--- src/rtl/modbus_pkg.sv ---
// ============================================================================
// Module   : modbus_pkg
// Brief    : Shared Modbus RTU framing types, CRC-16 constants and byte update.
// Revision : 1.0 - initial release
// ============================================================================
`default_nettype none

package modbus_pkg;

  typedef enum logic [2:0] {
    IDLE    = 3'd0,
    PAYLOAD = 3'd1,
    CRC_LO  = 3'd2,
    CRC_HI  = 3'd3,
    DRAIN   = 3'd4,
    HOLD    = 3'd5
  } state_t;

  localparam logic [15:0] CRC16_POLY_REFL = 16'hA001;
  localparam logic [15:0] CRC16_INIT      = 16'hFFFF;

  // Eight serial steps of the reflected CRC collapsed into one call.
  function automatic logic [15:0] crc16_modbus_byte(input logic [15:0] crc,
                                                    input logic [7:0]  data);
    logic [15:0] w_c;
    w_c = crc ^ {8'h00, data};
    for (int i = 0; i < 8; i++) begin
      w_c = w_c[0] ? ((w_c >> 1) ^ CRC16_POLY_REFL) : (w_c >> 1);
    end
    return w_c;
  endfunction

endpackage

`default_nettype wire

--- src/rtl/modbus_crc_accum.sv ---
// ============================================================================
// Module   : modbus_crc_accum
// Brief    : Registered Modbus CRC-16 accumulator with clear and byte enable.
// Revision : 1.0 - initial release
// ============================================================================
`default_nettype none

module modbus_crc_accum
  import modbus_pkg::*;
(
  input  logic        sys_clk,
  input  logic        rst_n,
  input  logic        clear,
  input  logic        en,
  input  logic [7:0]  data,
  output logic [15:0] crc
);

  logic [15:0] r_crc;

  always_ff @(posedge sys_clk or negedge rst_n) begin
    if (!rst_n) begin
      r_crc <= CRC16_INIT;
    end else if (clear) begin
      r_crc <= CRC16_INIT;
    end else if (en) begin
      r_crc <= crc16_modbus_byte(r_crc, data);
    end
  end

  assign crc = r_crc;

endmodule

`default_nettype wire

--- src/rtl/modbus_tx_framer.sv ---
// ============================================================================
// Module   : modbus_tx_framer
// Brief    : Modbus RTU transmit framer: payload pass-through, CRC append, DE.
// Revision : 1.0 - initial release
// ============================================================================
`default_nettype none

module modbus_tx_framer
  import modbus_pkg::*;
#(
  parameter int DE_HOLD = 16,
  parameter int LEN_W   = 8
) (
  input  logic             sys_clk,
  input  logic             rst_n,
  input  logic             start,
  input  logic [LEN_W-1:0] len,
  input  logic [7:0]       s_data,
  input  logic             s_valid,
  output logic             s_ready,
  output logic [7:0]       tx_data,
  output logic             tx_valid,
  input  logic             tx_ready,
  input  logic             tx_idle,
  output logic             de,
  output logic             busy,
  output logic             done,
  output logic [15:0]      crc_out
);

  localparam int c_hold_w = (DE_HOLD > 1) ? $clog2(DE_HOLD) : 1;
  localparam logic [c_hold_w-1:0] c_hold_init = c_hold_w'(DE_HOLD - 1);

  state_t              r_state;
  state_t              w_state_next;
  logic [LEN_W-1:0]    r_cnt;
  logic [c_hold_w-1:0] r_hold;
  logic [15:0]         r_crc_out;
  logic [15:0]         w_crc;
  logic                w_start_ok;
  logic                w_pay_hs;

  assign w_start_ok = (r_state == IDLE) && start && (len != '0);
  assign w_pay_hs   = (r_state == PAYLOAD) && s_valid && tx_ready;

  modbus_crc_accum u_crc (
    .sys_clk (sys_clk),
    .rst_n   (rst_n),
    .clear   (w_start_ok),
    .en      (w_pay_hs),
    .data    (s_data),
    .crc     (w_crc)
  );

  always_ff @(posedge sys_clk or negedge rst_n) begin
    if (!rst_n) begin
      r_state <= IDLE;
    end else begin
      r_state <= w_state_next;
    end
  end

  always_comb begin
    w_state_next = r_state;
    tx_data      = 8'h00;
    tx_valid     = 1'b0;
    s_ready      = 1'b0;
    done         = 1'b0;
    case (r_state)
      IDLE: begin
        if (w_start_ok) w_state_next = PAYLOAD;
      end
      PAYLOAD: begin
        tx_data  = s_data;
        tx_valid = s_valid;
        s_ready  = tx_ready;
        if (w_pay_hs && (r_cnt == LEN_W'(1))) w_state_next = CRC_LO;
      end
      CRC_LO: begin
        tx_data  = w_crc[7:0];
        tx_valid = 1'b1;
        if (tx_ready) w_state_next = CRC_HI;
      end
      CRC_HI: begin
        tx_data  = w_crc[15:8];
        tx_valid = 1'b1;
        if (tx_ready) w_state_next = DRAIN;
      end
      DRAIN: begin
        if (tx_idle) w_state_next = HOLD;
      end
      HOLD: begin
        if (r_hold == '0) begin
          done         = 1'b1;
          w_state_next = IDLE;
        end
      end
      default: w_state_next = IDLE;
    endcase
  end

  // Exit on the last byte at count 1, so the counter never wraps below zero.
  always_ff @(posedge sys_clk or negedge rst_n) begin
    if (!rst_n) begin
      r_cnt <= '0;
    end else if (w_start_ok) begin
      r_cnt <= len;
    end else if (w_pay_hs) begin
      r_cnt <= r_cnt - LEN_W'(1);
    end
  end

  always_ff @(posedge sys_clk or negedge rst_n) begin
    if (!rst_n) begin
      r_hold <= '0;
    end else if ((r_state == DRAIN) && tx_idle) begin
      r_hold <= c_hold_init;
    end else if ((r_state == HOLD) && (r_hold != '0)) begin
      r_hold <= r_hold - c_hold_w'(1);
    end
  end

  always_ff @(posedge sys_clk or negedge rst_n) begin
    if (!rst_n) begin
      r_crc_out <= '0;
    end else if ((r_state == CRC_HI) && tx_ready) begin
      r_crc_out <= w_crc;
    end
  end

  assign crc_out = r_crc_out;
  assign busy    = (r_state != IDLE);
  assign de      = (r_state != IDLE);

endmodule

`default_nettype wire

--- config.mk ---
export PLATFORM = ihp-sg13g2
export DESIGN_NAME = modbus_tx_framer
export DESIGN_NICKNAME = d
export VERILOG_FILES = /design/src/rtl/modbus_pkg.sv /design/src/rtl/modbus_crc_accum.sv /design/src/rtl/modbus_tx_framer.sv
export SDC_FILE = /design/constraint.sdc
export NUM_CORES = 1
export LEC_CHECK = 0
export BUFFER_PORTS_ARGS = -buffer_cell sg13g2_buf_4
export CORE_AREA = 20 20 122 125
export DETAILED_ROUTE_END_ITERATION = 10
export DIE_AREA = 0 0 142 145
export GPL_TIMING_DRIVEN = 0
export PLACE_DENSITY = 0.68
export SLEW_MARGIN = 20
export SYNTH_ARGS = -nofsm -noshare
export SYNTH_HDL_FRONTEND = slang
export SYNTH_SLANG_ARGS = --single-unit
--- constraint.sdc ---
create_clock -name sys_clk -period 4.4 [get_ports sys_clk]
set_clock_uncertainty 0.2 [all_clocks]
set_input_delay 0.88 -clock sys_clk [delete_from_list [all_inputs] [get_ports sys_clk]]
set_output_delay 0.88 -clock sys_clk [all_outputs]
set_load 0.05 [all_outputs]
==> results of run 1 <==
per-layer routing:
metal | routed length, um | vias to the layer above | track usage, %
Metal5 | 28 | - | 0
Metal4 | 374 | 2 | 0.0222
Metal2 | 5330 | 1045 | 17.3
Metal3 | 4300 | 72 | 10.6
Metal1 | - | 1229 | -
power by group through the flow:
| stage | clock, W | combinational [W] | sequential (W) |
|---|---|---|---|
| global placement | 0 | 0.000726 | 0.000897 |
| global route | 0.000188 | 0.000823 | 0.000908 |
| finish | 0.000168 | 0.000762 | 0.000895 |
| CTS | 0.000171 | 0.000762 | 0.000895 |
| floorplan | 0 | 0.000467 | 0.000943 |
| detailed placement | 0 | 0.000756 | 0.000902 |
worst max-delay path: stages, from the launching register on:
cell and delay (ns):
dfrbpq_1 0.22, buf_1 0.10, buf_1 0.18, inv_1 0.12, buf_1 0.20, nor2_1 0.35
nand2b_1 0.12, a21oi_1 0.13, buf_4 0.17
per-stage QoR:
stage	power, W	area, um2
3_5_place_dp	0.00166	5570
3_3_place_gp	0.00162	5400
2_1_floorplan	0.00141	4680
6_report	0.00183	5710
4_1_cts	0.00183	5710
5_1_grt	0.00192	5710
synthesized netlist by cell type:
cell type	number
dfrbpq_1	47
o21ai_1	45
nand2_1	38
nand3_1	19
nor2_1	19
inv_1	17
buf_1	15
xnor2_1	15
a21oi_1	11
nor4_1	9
xor2_1	9
a22oi_1	6
nor2b_1	6
nor3_1	6
mux2_1	5
nand2b_1	5
nand4_1	5
nand3b_1	4
and2_1	3
mux2_2	3
a221oi_1	2
buf_2	2
a21o_1	1
and3_1	1
and4_1	1
or3_1	1
or4_1	1
or4_2	1
cell type report:
type	count	area share, %
Buffer	17	2.23
Clock buffer	9	2.29
Clock inverter	1	0.0954
Inverter	17	1.62
Multi-Input combinational cell	216	37.8
Sequential cell	47	40.3
Timing Repair Buffer	73	15.6
placed cells by master, fill, tap and decap left out, types with 4 or more instances in the layout:
| master | n |
|---|---|
| nor2b_1 | 6 |
| nand3b_1 | 4 |
| a21oi_1 | 11 |
| nand2_1 | 38 |
| inv_1 | 18 |
| dfrbpq_1 | 47 |
| o21ai_1 | 45 |
| nor3_1 | 6 |
| buf_4 | 59 |
| xor2_1 | 9 |
| nand3_1 | 19 |
| buf_1 | 38 |
| nand2b_1 | 5 |
| nand4_1 | 5 |
| nor4_1 | 9 |
| a22oi_1 | 6 |
| xnor2_1 | 15 |
| nor2_1 | 19 |
| mux2_1 | 5 |
path summary, 6_finish.rpt:
kind,depth (start not counted),endpoint,slack [ns]
hold / removal,2,crc_out[0],0.09
hold reg to reg,2,crc_out[0],0.09
max in group asynchronous,4,u_crc.crc[2],2.65
min in group asynchronous,2,u_crc.crc[8],0.79
setup reg to reg,10,r_state[0],2.49
setup / recovery,8,tx_data[0],1.49
flip-flops by register name (all words and copies together), names as in the netlist:
register / flops
crc_out: 16
r_cnt: 8
r_hold: 4
r_state: 3
u_crc.crc: 16
cells by family after synthesis:
kind of cell / after synthesis / synth area share [%]
and+or+nand+nor: 119 / 22.3
AOI/OAI and AO/OA: 65 / 13.1
DFF: 47 / 49.2
buffers and inverters: 34 / 4.69
xor gates and xnor gates: 24 / 7.45
muxes: 8 / 3.22
==> results.sh, run 1 <==
export IMPL_rows=27
export IMPL_hpwlAfterDp_um=7940
export IMPL_fin_cells=380
export IMPL_synth_seq_cells=47
export IMPL_final_util_pct=54.9
export IMPL_hp_class="reg -> reg"
export IMPL_fmax_ghz=0.343
export IMPL_period_needed_ns=2.91
export IMPL_core_area_um2=10400
export IMPL_dr_total_vias=2348
export IMPL_cts_resized_gates=0
export IMPL_multi_input_area_um2=2160
export IMPL_switching_share_pct=35.1
export IMPL_setup_worst_path_start="r_state[1]"
export IMPL_wire_per_inst_um=26.4
export IMPL_avgSynthCellArea_um2=15.7
export IMPL_first_iter_violations=133
export IMPL_p_int_w=0.00118
export IMPL_yosys_warnings=1
export IMPL_synthCells=297
export IMPL_diodes=0
export IMPL_slew_viol_final=0
export IMPL_p_clk_share_pct=9.2
export IMPL_clock_sinks=47
export IMPL_dieArea_um2=20600
export IMPL_worstMarginPinSlew_ns=0.447
export IMPL_syn_area_um2=4680
export IMPL_drcViolationCount=0
export IMPL_sequentialPowerShare_pct=49.0
export IMPL_drv_fanout=0
export IMPL_syn_to_final_growth_pct=22.0
export IMPL_outcome="finished, final reports clean"
export IMPL_yosys_top_cells_area="dfrbpq_1 (49%), o21ai_1 (8.7%), nand2_1 (5.9%)"
export IMPL_synth_fp_nets=319
export IMPL_setup_viol=0
export IMPL_cap_violations=0
export IMPL_grt_pass1_vias=2360
export IMPL_place_congestion=0.514
export IMPL_post_synth_top_area_cell="dfrbpq_1"
export IMPL_final_seq_area_um2=2300
export IMPL_cts_setup_buffers=0
export IMPL_reg2reg_from="r_state[2]"
export IMPL_clk_pin_slew_ns=0.05
export IMPL_end_kind="primary output"
export IMPL_nWellTaps=0
export IMPL_die_w_um=142
export IMPL_postCtsHoldBufs=0
export IMPL_whs_ns=0.0904
export IMPL_cp_start_kind="flip-flop"
export IMPL_tritoncts="done"
export IMPL_path_max_fanout=8
export IMPL_clock_path_buffers=2
export IMPL_min_from="crc_out[0]"
export IMPL_relSlewSlack_pct=82.2
export IMPL_power_density_nw_per_um2=320
export IMPL_antenna_found_initial=0
export IMPL_fin_crit_sh_pct=66.2
export IMPL_vias_per_cell=6.18
export IMPL_required_ns=3.32
export IMPL_clk_latency_ns=0.23
export IMPL_p_leak_nw=319
export IMPL_pwr_share_comb_pct=41.8
export IMPL_nets=403
export IMPL_cts_htree_levels=3
export IMPL_io_buffers=50
export IMPL_grt_use_total_pct=6.79
export IMPL_first_pass_iters=4
export IMPL_wl_um=10000
export IMPL_grt_overflow=0
export IMPL_grt_max_degree=9
export IMPL_cts_buffers=9
export IMPL_grt_first_pass_wirelength_um=15700
export IMPL_antenna_left=0
export IMPL_dpl_worst_slack_ns=1.76
export IMPL_finalHoldViolCount=0
export IMPL_num_io_pins=51
export IMPL_peakVddDrop_v=0.00666
export IMPL_synth_top_area_share_pct=49.2
export IMPL_rsz0062_at_grt="no"
export IMPL_post_place_cells=370
export IMPL_worstSetupPathType="reg -> out"
export IMPL_setup_tns_ns=0
export IMPL_ys_types=28
export IMPL_cts_root_buf="buf_4"
export IMPL_n_fill_cell=607
export IMPL_fin_ws_ns=1.49
export IMPL_drive_above_1_share_pct=17.1
export IMPL_die_y_um=145
export IMPL_yosysSeqAreaShare_pct=49.2
export IMPL_start_util_pct=45.0
export IMPL_cp_arrival_ns=1.83
export IMPL_switching_power_w=0.000640
Power figures use the tool's default switching activity.
==> inputs of run 2 (changes only) <==
Settings changed: ABC_AREA set to 1, PLACE_DENSITY 0.68 to 0.7.
Clock period 4.4 ns to 2.4 ns, I/O delays scaled along.
==> run 2 against run 1 <==
Combinational power is 110% higher. Count of clock-buffer cells in the layout is the same. Non-clock buffer count decreased by 13. Highest routed layer is now Metal4.
==> results.sh, run 2 <==
export IMPL_outcome="finished, final reports clean"
export IMPL_synthCells=316
export IMPL_clock_sinks=47
export IMPL_postCtsHoldBufs=0
export IMPL_fmax_ghz=0.494
export IMPL_yosysSeqAreaShare_pct=49.7
export IMPL_synth_seq_cells=47
export IMPL_setup_viol=0
export IMPL_drcViolationCount=0
export IMPL_drive_above_1_share_pct=17.5
export IMPL_cts_buffers=9
export IMPL_post_synth_top_area_cell="dfrbpq_1"
export IMPL_first_pass_iters=4
export IMPL_dr_total_vias=2229
export IMPL_peakVddDrop_v=0.00390
export IMPL_core_area_um2=10400
export IMPL_relSlewSlack_pct=88.5
export IMPL_wl_um=9000
export IMPL_post_synth_top_count_cell="nand2_1"
export IMPL_vias_per_cell=5.64
export IMPL_grt_overflow=0
export IMPL_avgSynthCellArea_um2=14.7
export IMPL_hpwlAfterDp_um=7310
export IMPL_setup_tns_ns=0
export IMPL_cts_setup_buffers=0
export IMPL_layout_commonest_cell="nand2_1"
export IMPL_nWellTaps=0
export IMPL_grt_first_pass_wirelength_um=14300
export IMPL_post_place_cells=385
export IMPL_synth_top_area_share_pct=49.7
export IMPL_dieArea_um2=20600
export IMPL_fin_cells=395
export IMPL_cts_htree_levels=3
export IMPL_drv_fanout=0
export IMPL_tritoncts="done"
export IMPL_syn_area_um2=4630
export IMPL_die_y_um=145
export IMPL_power_density_nw_per_um2=639
export IMPL_path_max_fanout=8
export IMPL_cts_resized_gates=0
export IMPL_ys_types=22
export IMPL_clk_latency_ns=0.23
export IMPL_synth_main_ff_cell="dfrbpq_1"
export IMPL_cp_arrival_ns=1.34
export IMPL_antenna_found_initial=0
export IMPL_start_util_pct=44.6
export IMPL_required_ns=1.72
export IMPL_grt_max_degree=9
export IMPL_syn_to_final_growth_pct=21.6
export IMPL_mostFrequentLayoutCells="nand2_1 (85), buf_4 (59), dfrbpq_1 (47)"
export IMPL_final_util_pct=54.2
export IMPL_grt_pass1_vias=2293
export IMPL_metal4_usage_pct=0
export IMPL_end_kind="primary output"
export IMPL_finalHoldViolCount=0
export IMPL_place_congestion=0.494
export IMPL_antenna_left=0
export IMPL_die_w_um=142
export IMPL_synth_common_cells="nand2_1 (85), dfrbpq_1 (47), o21ai_1 (44)"
export IMPL_worstSetupPathType="reg -> out"
export IMPL_p_total_w=0.00360
export IMPL_cp_start_kind="flip-flop"
export IMPL_nets=418
export IMPL_period_needed_ns=2.02
export IMPL_fin_crit_sh_pct=84.3
export IMPL_io_buffers=50
export IMPL_yosys_warnings=1
export IMPL_dpl_worst_slack_ns=0.140
export IMPL_fin_ws_ns=0.378
export IMPL_cts_root_buf="buf_4"
export IMPL_synth_fp_nets=338
export IMPL_wire_per_inst_um=22.8
export IMPL_rows=27
export IMPL_rsz0062_at_grt="no"
export IMPL_clock_path_buffers=2
export IMPL_diodes=0
export IMPL_grt_busiest_layer="Metal2"
export IMPL_clk_pin_slew_ns=0.04
export IMPL_grt_use_total_pct=6.16
export IMPL_hp_class="reg -> reg"
export IMPL_worstMarginPinSlew_ns=0.289
export IMPL_yosys_top_cells_area="dfrbpq_1 (50%), nand2_1 (13%), o21ai_1 (8.6%)"
export IMPL_slew_viol_final=0
export IMPL_metal3_usage_pct=9.85
export IMPL_cap_violations=0
export IMPL_num_io_pins=51
export IMPL_first_iter_violations=97
export IMPL_p_leak_nw=325
export IMPL_grtUsagemetal2_pct=15.4
==> run 2: stage by stage <==
stage,instance area (um2),hold WS (ns)
floorplan,4630,0.0580
global placement,5360,0.0705
detailed placement,5490,0.0826
CTS,5630,0.0955
global route,5630,0.106
finish,5630,0.0960
==> run 2: cells by family (layout without fill, tap and decap cells) <==
| kind of cell | after synthesis | in the layout | share of synthesized area [%] |
|---|---|---|---|
| and+or+nand+nor | 141 | 141 | 24.3 |
| AOI/OAI and AO/OA | 57 | 57 | 11.6 |
| DFF | 47 | 47 | 49.7 |
| buffers and inverters | 43 | 122 | 5.56 |
| xor gates and xnor gates | 28 | 28 | 8.78 |
==> run 2: routing by layer <==
| metal | wire length (um) | part of all wire [%] |
|---|---|---|
| Metal2 | 4710 | 52 |
| Metal3 | 4050 | 45 |
| Metal5 | 0 | 0 |
| Metal4 | 245 | 2.7 |
==> run 2: area by class of cell <==
cell class                 instances  area (um2)
fill                             613        4760
sequential                        47        2300
multi-input combinational        226        2070
timing repair buffer              69         864
inverter                          35         196
clock buffer                       9         131
buffer                             8        61.7
clock inverter                     1        5.44
==> run 2: worst paths after layout <==
check                           slack (ns)        from  cells after the start            end
worst max-delay path                  0.38  r_state[1]                      8     tx_data[1]
worst min-delay path                   0.1  crc_out[5]                      2     crc_out[5]
worst max register to register        0.59  r_state[0]                     10  u_crc.crc[13]
worst min register to register         0.1  crc_out[5]                      2     crc_out[5]
max in group asynchronous             0.92       rst_n                      5     crc_out[7]
min in group asynchronous             0.53       rst_n                      3       r_cnt[7]
==> run 2: critical path: stages (launching register included) <==
cell and delay (ns):
dfrbpq_1 0.23, inv_1 0.07, nor2_1 0.11, inv_1 0.08
nor2_1 0.11, buf_1 0.21, nand2b_1 0.09, nand3_1 0.07
buf_4 0.14
==> run 2: where the power goes <==
group          internal (W)  switching (W)
Clock              0.000139       0.000169
Sequential          0.00150       0.000160
Combinational      0.000603        0.00102
